--- src/rtl/decoder_scan_n_pkg.sv ---
// rtl/decoder_scan_n_pkg.sv - shared mode encodings and output-width helper for decoder_scan_n
//
// Purpose: common definitions used by the decoder_scan_n slice.
//   MODE_DIRECT / MODE_SCAN : encodings of the `mode` input.
//   out_w(sel_w)            : number of decoded lines for a given select width.
package decoder_scan_n_pkg;

  localparam logic MODE_DIRECT = 1'b0;
  localparam logic MODE_SCAN   = 1'b1;

  function automatic int out_w(input int sel_w);
    return 1 << sel_w;
  endfunction

endpackage

--- src/rtl/decoder_scan_n_scan_prescaler.sv ---
// rtl/decoder_scan_n_scan_prescaler.sv - programmable prescaler producing the scan step tick
//
// Purpose: counts enabled cycles and flags the cycle on which the count equals `div`,
// giving one step every div+1 enabled cycles.
// Ports:
//   clk    in  rising-edge clock
//   rst    in  synchronous active-high reset (count -> 0)
//   clear  in  force count to 0 on the next edge
//   enable in  advance the count (ignored while clear is high)
//   div    in  step period minus 1, sampled every cycle
//   tick   out high while count == div (combinational from the registered count)
module scan_prescaler #(
  parameter int DIV_W = 8
) (
  input  logic             clk,
  input  logic             rst,
  input  logic             clear,
  input  logic             enable,
  input  logic [DIV_W-1:0] div,
  output logic             tick
);

  logic [DIV_W-1:0] cnt_q;
  logic [DIV_W-1:0] cnt_d;

  assign tick = (cnt_q == div);

  // If div drops below the current count the compare simply misses and the
  // count runs on through its natural modulo-2**DIV_W wrap until it matches.
  always_comb begin
    cnt_d = cnt_q;
    if (clear) begin
      cnt_d = '0;
    end else if (enable) begin
      cnt_d = tick ? '0 : cnt_q + DIV_W'(1);
    end
  end

  always_ff @(posedge clk) begin
    if (rst) begin
      cnt_q <= '0;
    end else begin
      cnt_q <= cnt_d;
    end
  end

endmodule

--- src/rtl/decoder_scan_n.sv ---
// rtl/decoder_scan_n.sv - registered N-to-2^N one-hot decoder with direct and auto-scan modes
//
// Purpose: drives row/digit strobes either from `sel` (direct) or from a walking
// index advanced by a programmable prescaler (scan).
// Ports:
//   clk   in  rising-edge clock
//   rst   in  synchronous active-high reset
//   en    in  output enable; 0 forces all lines inactive and freezes idx/prescaler
//   mode  in  0 = direct decode, 1 = auto scan
//   sel   in  direct select index / preset value for load
//   load  in  scan mode: preset the index to sel
//   div   in  scan step period minus 1
//   y     out registered one-hot lines (inverted when ACTIVE_LOW = 1)
//   idx   out registered current index
//   wrap  out one-cycle pulse when the scan index rolls from OUT_W-1 to 0
module decoder_scan_n
  import decoder_scan_n_pkg::*;
#(
  parameter int SEL_W      = 2,
  parameter int DIV_W      = 8,
  parameter int ACTIVE_LOW = 0
) (
  input  logic                    clk,
  input  logic                    rst,
  input  logic                    en,
  input  logic                    mode,
  input  logic [SEL_W-1:0]        sel,
  input  logic                    load,
  input  logic [DIV_W-1:0]        div,
  output logic [out_w(SEL_W)-1:0] y,
  output logic [SEL_W-1:0]        idx,
  output logic                    wrap
);

  localparam int OUT_W = out_w(SEL_W);
  // XOR mask applied to the active-high decode; also the inactive/reset value of y.
  localparam logic [OUT_W-1:0] POL_MASK = (ACTIVE_LOW != 0) ? '1 : '0;

  logic [SEL_W-1:0] idx_q, idx_d;
  logic             wrap_q, wrap_d;
  logic [OUT_W-1:0] y_q, y_d;

  logic scan_run;
  logic psc_clear;
  logic tick;

  assign scan_run  = en && (mode == MODE_SCAN);
  // Direct mode pins the count at 0 so a later switch to scan starts a fresh period.
  assign psc_clear = en && ((mode == MODE_DIRECT) || load);

  scan_prescaler #(
    .DIV_W (DIV_W)
  ) u_prescaler (
    .clk    (clk),
    .rst    (rst),
    .clear  (psc_clear),
    .enable (scan_run),
    .div    (div),
    .tick   (tick)
  );

  always_comb begin
    idx_d  = idx_q;
    wrap_d = 1'b0;
    if (en) begin
      if (mode == MODE_DIRECT || load) begin
        idx_d = sel;
      end else if (tick) begin
        // OUT_W is a power of two, so the natural SEL_W-bit overflow is the modulo.
        idx_d  = idx_q + SEL_W'(1);
        wrap_d = &idx_q;
      end
    end
    y_d = (en ? (OUT_W'(1) << idx_d) : '0) ^ POL_MASK;
  end

  always_ff @(posedge clk) begin
    if (rst) begin
      idx_q  <= '0;
      wrap_q <= 1'b0;
      y_q    <= POL_MASK;
    end else begin
      idx_q  <= idx_d;
      wrap_q <= wrap_d;
      y_q    <= y_d;
    end
  end

  assign y    = y_q;
  assign idx  = idx_q;
  assign wrap = wrap_q;

endmodule

--- config.mk ---
export PLATFORM = ihp-sg13g2
export DESIGN_NAME = decoder_scan_n
export DESIGN_NICKNAME = d
export VERILOG_FILES = /design/src/rtl/decoder_scan_n_pkg.sv /design/src/rtl/decoder_scan_n_scan_prescaler.sv /design/src/rtl/decoder_scan_n.sv
export SDC_FILE = /design/constraint.sdc
export NUM_CORES = 1
export LEC_CHECK = 0
export BUFFER_PORTS_ARGS = -buffer_cell sg13g2_buf_4
export CAP_MARGIN = 0
export CORE_MARGIN = 20
export CORE_UTILIZATION = 40
export DETAILED_ROUTE_END_ITERATION = 8
export PLACE_DENSITY = 0.69
export SYNTH_ARGS = -nofsm -noshare
export SYNTH_HDL_FRONTEND = slang
export SYNTH_SLANG_ARGS = --single-unit
--- constraint.sdc ---
create_clock -name clk -period 1.35 [get_ports clk]
set_input_delay 0.135 -clock clk [delete_from_list [all_inputs] [get_ports clk]]
set_output_delay 0.135 -clock clk [all_outputs]
set_load 0.02 [all_outputs]
==> flow_summary.toml, run 1 <==
[outcome]
outcome = "finished, final reports clean"

[layout]
multi_input_area_um2 = 789.3
drive_gt1_share_pct = 26.28
synthToLayoutAreaGrowth_pct = 29.88
final_nets = 153
fillers = 207
final-instance-count-excl-fill = 137
regArea_um2 = 736.6
n_antenna_cell = 0

[worst_setup_path]
path_class = "reg2reg"
crit_path_max_incr_delay_ps = 260
cp_slowest_cell = "a221oi_1"
required_ps = 1410
critPathTopFamily = "simple AND/OR/NAND/NOR gates"
cp.arrival_ps = 1290
start_kind = "flip-flop"
worstSetupEndpointType = "flip-flop"
path_cells = "xnor2_1, and4_2, a21oi_2, a221oi_1, and4_1"
path_max_fanout = 5
worstPathBufferInverterCount = 0

[synth]
synthFlopType = "dfrbpq_1"
syn_area_um2 = 1579
yosysMostFrequentCell = "dfrbpq_1"
syn_inst = 92
synth_common_cells = "dfrbpq_1, nor2_1, xnor2_1"
yosysTopAreaCellShare_pct = 46.55
synth_area_leader_cell = "dfrbpq_1"
synth.avg_cell_area_um2 = 17.16
yosysSeqAreaShare_pct = 46.55
ys_types = 29
synth_area_leaders = "dfrbpq_1, xnor2_1, xor2_1, nor2_1, a221oi_1"
yosysWarnings = 1
ys_ff_latch = 15

[floorplan]
row_count = 15
die_x_um = 102.8
ios = 22
die_area_um2 = 10570
start_util_pct = 44.62
taps = 0
dieHeight_um = 102.8
coreArea_um2 = 3538

[cts]
clkSinkCount = 15
cts_buffers = 5
h-tree-depth = 2
clock_path_buffers = 2
worstSkewPairLatency_ps = 180
cts_tree = "built"
clk_pin_slew_worst_paths_ps = 50
cts_hold_buf = 0
cts_root_buffer = "buf_2"

[timing]
clock.fmax_mhz = 815.3
maxSlewHeadroom_pct = 89.41
worst_slew_pin_slew_ps = 265.5
setup_viol = 0
drv_slew = 0
finalHoldViolCount = 0
fin_crit_sh_pct = 90.86
drv_fanout = 0
finalCriticalPeriod_ps = 1227
tns_ps = 0
finalClockSkew_ps = 5.744
hold_ws_ps = 91.66

[power_and_ir_drop]
swShare_pct = 16.76
p_per_area_nw_per_um2 = 430.5
p_switching_mw = 0.1480
vdd_drop_max_mv = 4.963
power_mw = 0.8826
power.leakage_nw = 101.8
sequentialPowerShare_pct = 70.0
p_int_mw = 0.7345
combinationalPowerShare_pct = 10.3
p_clk_share_pct = 19.7

[global_route]
grt_start_max_net_pins = 9
groute.usage.overall_pct = 4.066
overflow = 0
antenna_found_initial = 0
grt_first_pass_wirelength_um = 4521
grt_pass1_vias = 732

[drt]
routed_wl_um = 2755
drc_errors = 0
wl_per_cell_um = 20.11
antenna_left = 0
drt-initial-drc-count = 38
vias = 720
viasPerCell = 5.255
dr.pass1.iters = 4

[run]
maxCapViolCount = 0

[min_path]
hold_path_class = "in2reg"

[placed_design]
place_inst = 127
post-dp-hpwl_um = 2287
port-buffer-count = 21
gp_congestion = 0.4899
-- path summary, 6_finish.rpt --
check / startpoint / to / slack [ps] / cells after the start
max reg2reg: u_prescaler.cnt_q[4]$_SDFFE_PP0P_ / y[1]$_SDFF_PP0_ / 120 / 5
max: u_prescaler.cnt_q[4]$_SDFFE_PP0P_ / y[1]$_SDFF_PP0_ / 120 / 5
min reg2reg: u_prescaler.cnt_q[7]$_SDFFE_PP0P_ / u_prescaler.cnt_q[7]$_SDFFE_PP0P_ / 350 / 2
min: rst / idx[1]$_SDFF_PP0_ / 90 / 2
-- layout make-up --
| type | instances | share of cell area [%] |
|---|---|---|
| Multi-Input combinational cell | 71 | 38.50 |
| Inverter | 3 | 0.7965 |
| Sequential cell | 15 | 35.93 |
| Timing Repair Buffer | 27 | 16.99 |
| Clock buffer | 5 | 2.212 |
| Tie cell | 15 | 5.310 |
| Clock inverter | 1 | 0.2655 |
-- registers in the layout, indices dropped and copies added (netlist names) --
name,count
u_prescaler.cnt_q,8
idx,2
wrap,1
y,4
-- placed cells by master (no fill, tap or decap), drive strengths merged, types with 6 or more instances in the layout --
cell type / synthesis / final
buf: 2 / 32
dfrbpq: 15 / 15
nand2: 6 / 6
nor2: 13 / 13
tiehi: 1 / 15
xnor2: 10 / 10
xor2: 6 / 6
-- kinds of logic (layout without fill, tap and decap cells) --
family,count (synthesis),in the layout,synth area share (%)
buffers and inverters,5,36,3.103
flip-flops,15,15,46.55
AO/OA/AOI/OAI,12,12,8.506
AND/OR/NAND/NOR,43,43,26.67
XOR/XNOR,16,16,14.71
other,1,15,0.4598
-- per-stage QoR --
step	setup WS, ps	util, %	cell area (um2)
finish	123.4	57.95	2050
global route	-1.157	57.95	2050
CTS	98.48	57.03	2018
detailed placement	122.2	55.59	1967
global placement	125.5	55.59	1967
floorplan	280.4	-	1680
-- power by group through the flow --
stage / Combinational (mW) / Sequential [mW] / Clock, mW
3_3_place_gp: 0.0884 / 0.625 / 0
2_1_floorplan: 0.0448 / 0.629 / 0
3_5_place_dp: 0.0893 / 0.625 / 0
6_report: 0.0910 / 0.617 / 0.174
5_1_grt: 0.102 / 0.616 / 0.207
4_1_cts: 0.0896 / 0.616 / 0.184
-- per-layer routing --
| metal | wire length, um | GRT usage (%) | part of all wire [%] | vias to the layer above |
|---|---|---|---|---|
| Metal4 | 100 | 0 | 3.6 | 0 |
| Metal2 | 1522 | 10.86 | 55 | 295 |
| Metal3 | 1131 | 6.027 | 41 | 18 |
| Metal5 | 0 | 0 | 0 | - |
| Metal1 | - | - | - | 407 |
-- repair_timing --
item / CTS / global route
resized for setup: 0 / 2
setup buffers: 0 / 4
endpoints found under the setup margin: 0 / 11
Note: power is estimated with default switching activity, not from simulation.
==> run 2, diff against run 1 <==
CORE_UTILIZATION = 25   (was 40)
PLACE_DENSITY = 0.5   (was 0.69)
==> flow_summary.toml, run 2 (synthesis gave the netlist of run 1 again) <==
[outcome]
outcome = "finished, final reports clean"

[timing]
finalCriticalPeriod_ps = 1238
setup_viol = 0
drv_fanout = 0
tns_ps = 0
finalHoldViolCount = 0
fin_crit_sh_pct = 91.69
rsz0062_at_grt = "no"
clock.fmax_mhz = 807.9
maxSlewHeadroom_pct = 88.86
drv_slew = 0
finalClockSkew_ps = 3.321
worst_slew_pin_slew_ps = 279.3

[drt]
dr.pass1.iters = 4
route.metal3.wl_um = 1249
wl_per_cell_um = 20.44
drt-initial-drc-count = 57
routed_wl_um = 2718
antenna_left = 0
wl_metal4_um = 27
viasPerCell = 5.113
drc_errors = 0
vias = 680
metal2Wirelength_um = 1441

[cts]
post_cts_resized = 0
worstSkewPairLatency_ps = 190
clkSinkCount = 15
cts_tree = "built"
cts_hold_buf = 0
cts_setup_buffers = 0
clock_path_buffers = 2
clk_pin_slew_worst_paths_ps = 40
h-tree-depth = 2
cts_buffers = 5
cts_root_buffer = "buf_4"

[global_route]
antenna_found_initial = 0
groute.usage.overall_pct = 2.946
grt_start_max_net_pins = 9
overflow = 0
grt_pass1_vias = 724
grt_first_pass_wirelength_um = 4320

[worst_setup_path]
worstSetupEndpointType = "flip-flop"
path_class = "reg2reg"
cp_slowest_cell = "a221oi_1"
crit_path_max_incr_delay_ps = 250
startpoint = "u_prescaler.cnt_q[2]$_SDFFE_PP0P_"
r2r-start = "u_prescaler.cnt_q[2]$_SDFFE_PP0P_"
path_max_fanout = 4
required_ps = 1410
start_kind = "flip-flop"
path_common_cell = "and4_1"
path_cells = "xnor2_1, and4_1, a21oi_2, a221oi_1, and4_1"
reg2reg_setup_slack_ps = 110
cp.arrival_ps = 1300

[layout]
fillers = 412
drive_gt1_share_pct = 25.56
final_nets = 149
final_common_cell = "buf_4"
top_register = "u_prescaler.cnt_q"
finalCoreUtilization_pct = 34.15
design_area_um2 = 2045
synthToLayoutAreaGrowth_pct = 29.54
final_cell_mix = "buf_4, dfrbpq_1, tiehi"
n_antenna_cell = 0
final-instance-count-excl-fill = 133
largest_register_ff_count = 8

[power_and_ir_drop]
p_per_area_nw_per_um2 = 464.6
power.leakage_nw = 250.8
vdd_drop_max_mv = 2.332

[placed_design]
post-dp-hpwl_um = 2296
place_area_um2 = 1967
port-buffer-count = 21
place_inst = 127
gp_congestion = 0.4910

[min_path]
worstHoldStart = "rst"
hold_path_class = "in2reg"

[floorplan]
row_count = 20
taps = 0
die_area_um2 = 14270
start_util_pct = 26.36
dieHeight_um = 119.5
ios = 22
die_x_um = 119.5
coreArea_um2 = 5988

[run]
maxCapViolCount = 0
run 2: cell types whose count changed in the layout (fill, tap and decap cells not counted), sizes merged:
| cell | delta |
|---|---|
| buf | -4 |
run 2: cell type report:
type / count / area [um2] / share of cell area, %
multi-input cells: 71 / 787.4 / 38.51
flip-flops and latches: 15 / 734.8 / 35.94
repair buffers: 23 / 319.3 / 15.62
tie cells: 15 / 108.9 / 5.324
clock buffers: 5 / 72.58 / 3.549
inverters: 3 / 16.33 / 0.7986
clock inverters: 1 / 5.443 / 0.2662
run 2: path summary, 6_finish.rpt:
check                                      endpoint  cells after the start
setup / recovery                    y[1]$_SDFF_PP0_                      5
setup reg to reg                    y[1]$_SDFF_PP0_                      5
hold reg to reg   u_prescaler.cnt_q[7]$_SDFFE_PP0P_                      2
hold / removal                    idx[1]$_SDFF_PP0_                      2
run 2: worst max-delay path, delay by kind of cell, from the launching register on:
kind	cells	cell delay, ps
simple gates	2	420
compound gates	2	320
flops	1	230
xor+xnor	1	140
run 2: power breakdown:
part	switching [mW]	internal [mW]
registers	0.00625	0.613
logic	0.0420	0.0466
clock network	0.104	0.138
total	0.152	0.797
run 2: metrics by stage:
stage	worst slack (ps)	power (mW)	hold WS, ps
2_1_floorplan	280.4	0.6735	187.7
3_3_place_gp	128.5	0.7152	291.1
3_5_place_dp	114.5	0.7150	286.3
4_1_cts	99.91	0.9605	85.56
5_1_grt	7.296	0.9897	84.31
6_report	112.2	0.9501	88.40
run 2: per-layer routing:
metal	global-route usage, %	part of all wire, %	up-vias
Metal3	4.631	46	8
Metal4	0.03391	0.99	0
Metal5	0	0	-
Metal1	-	-	396
Metal2	7.494	53	276
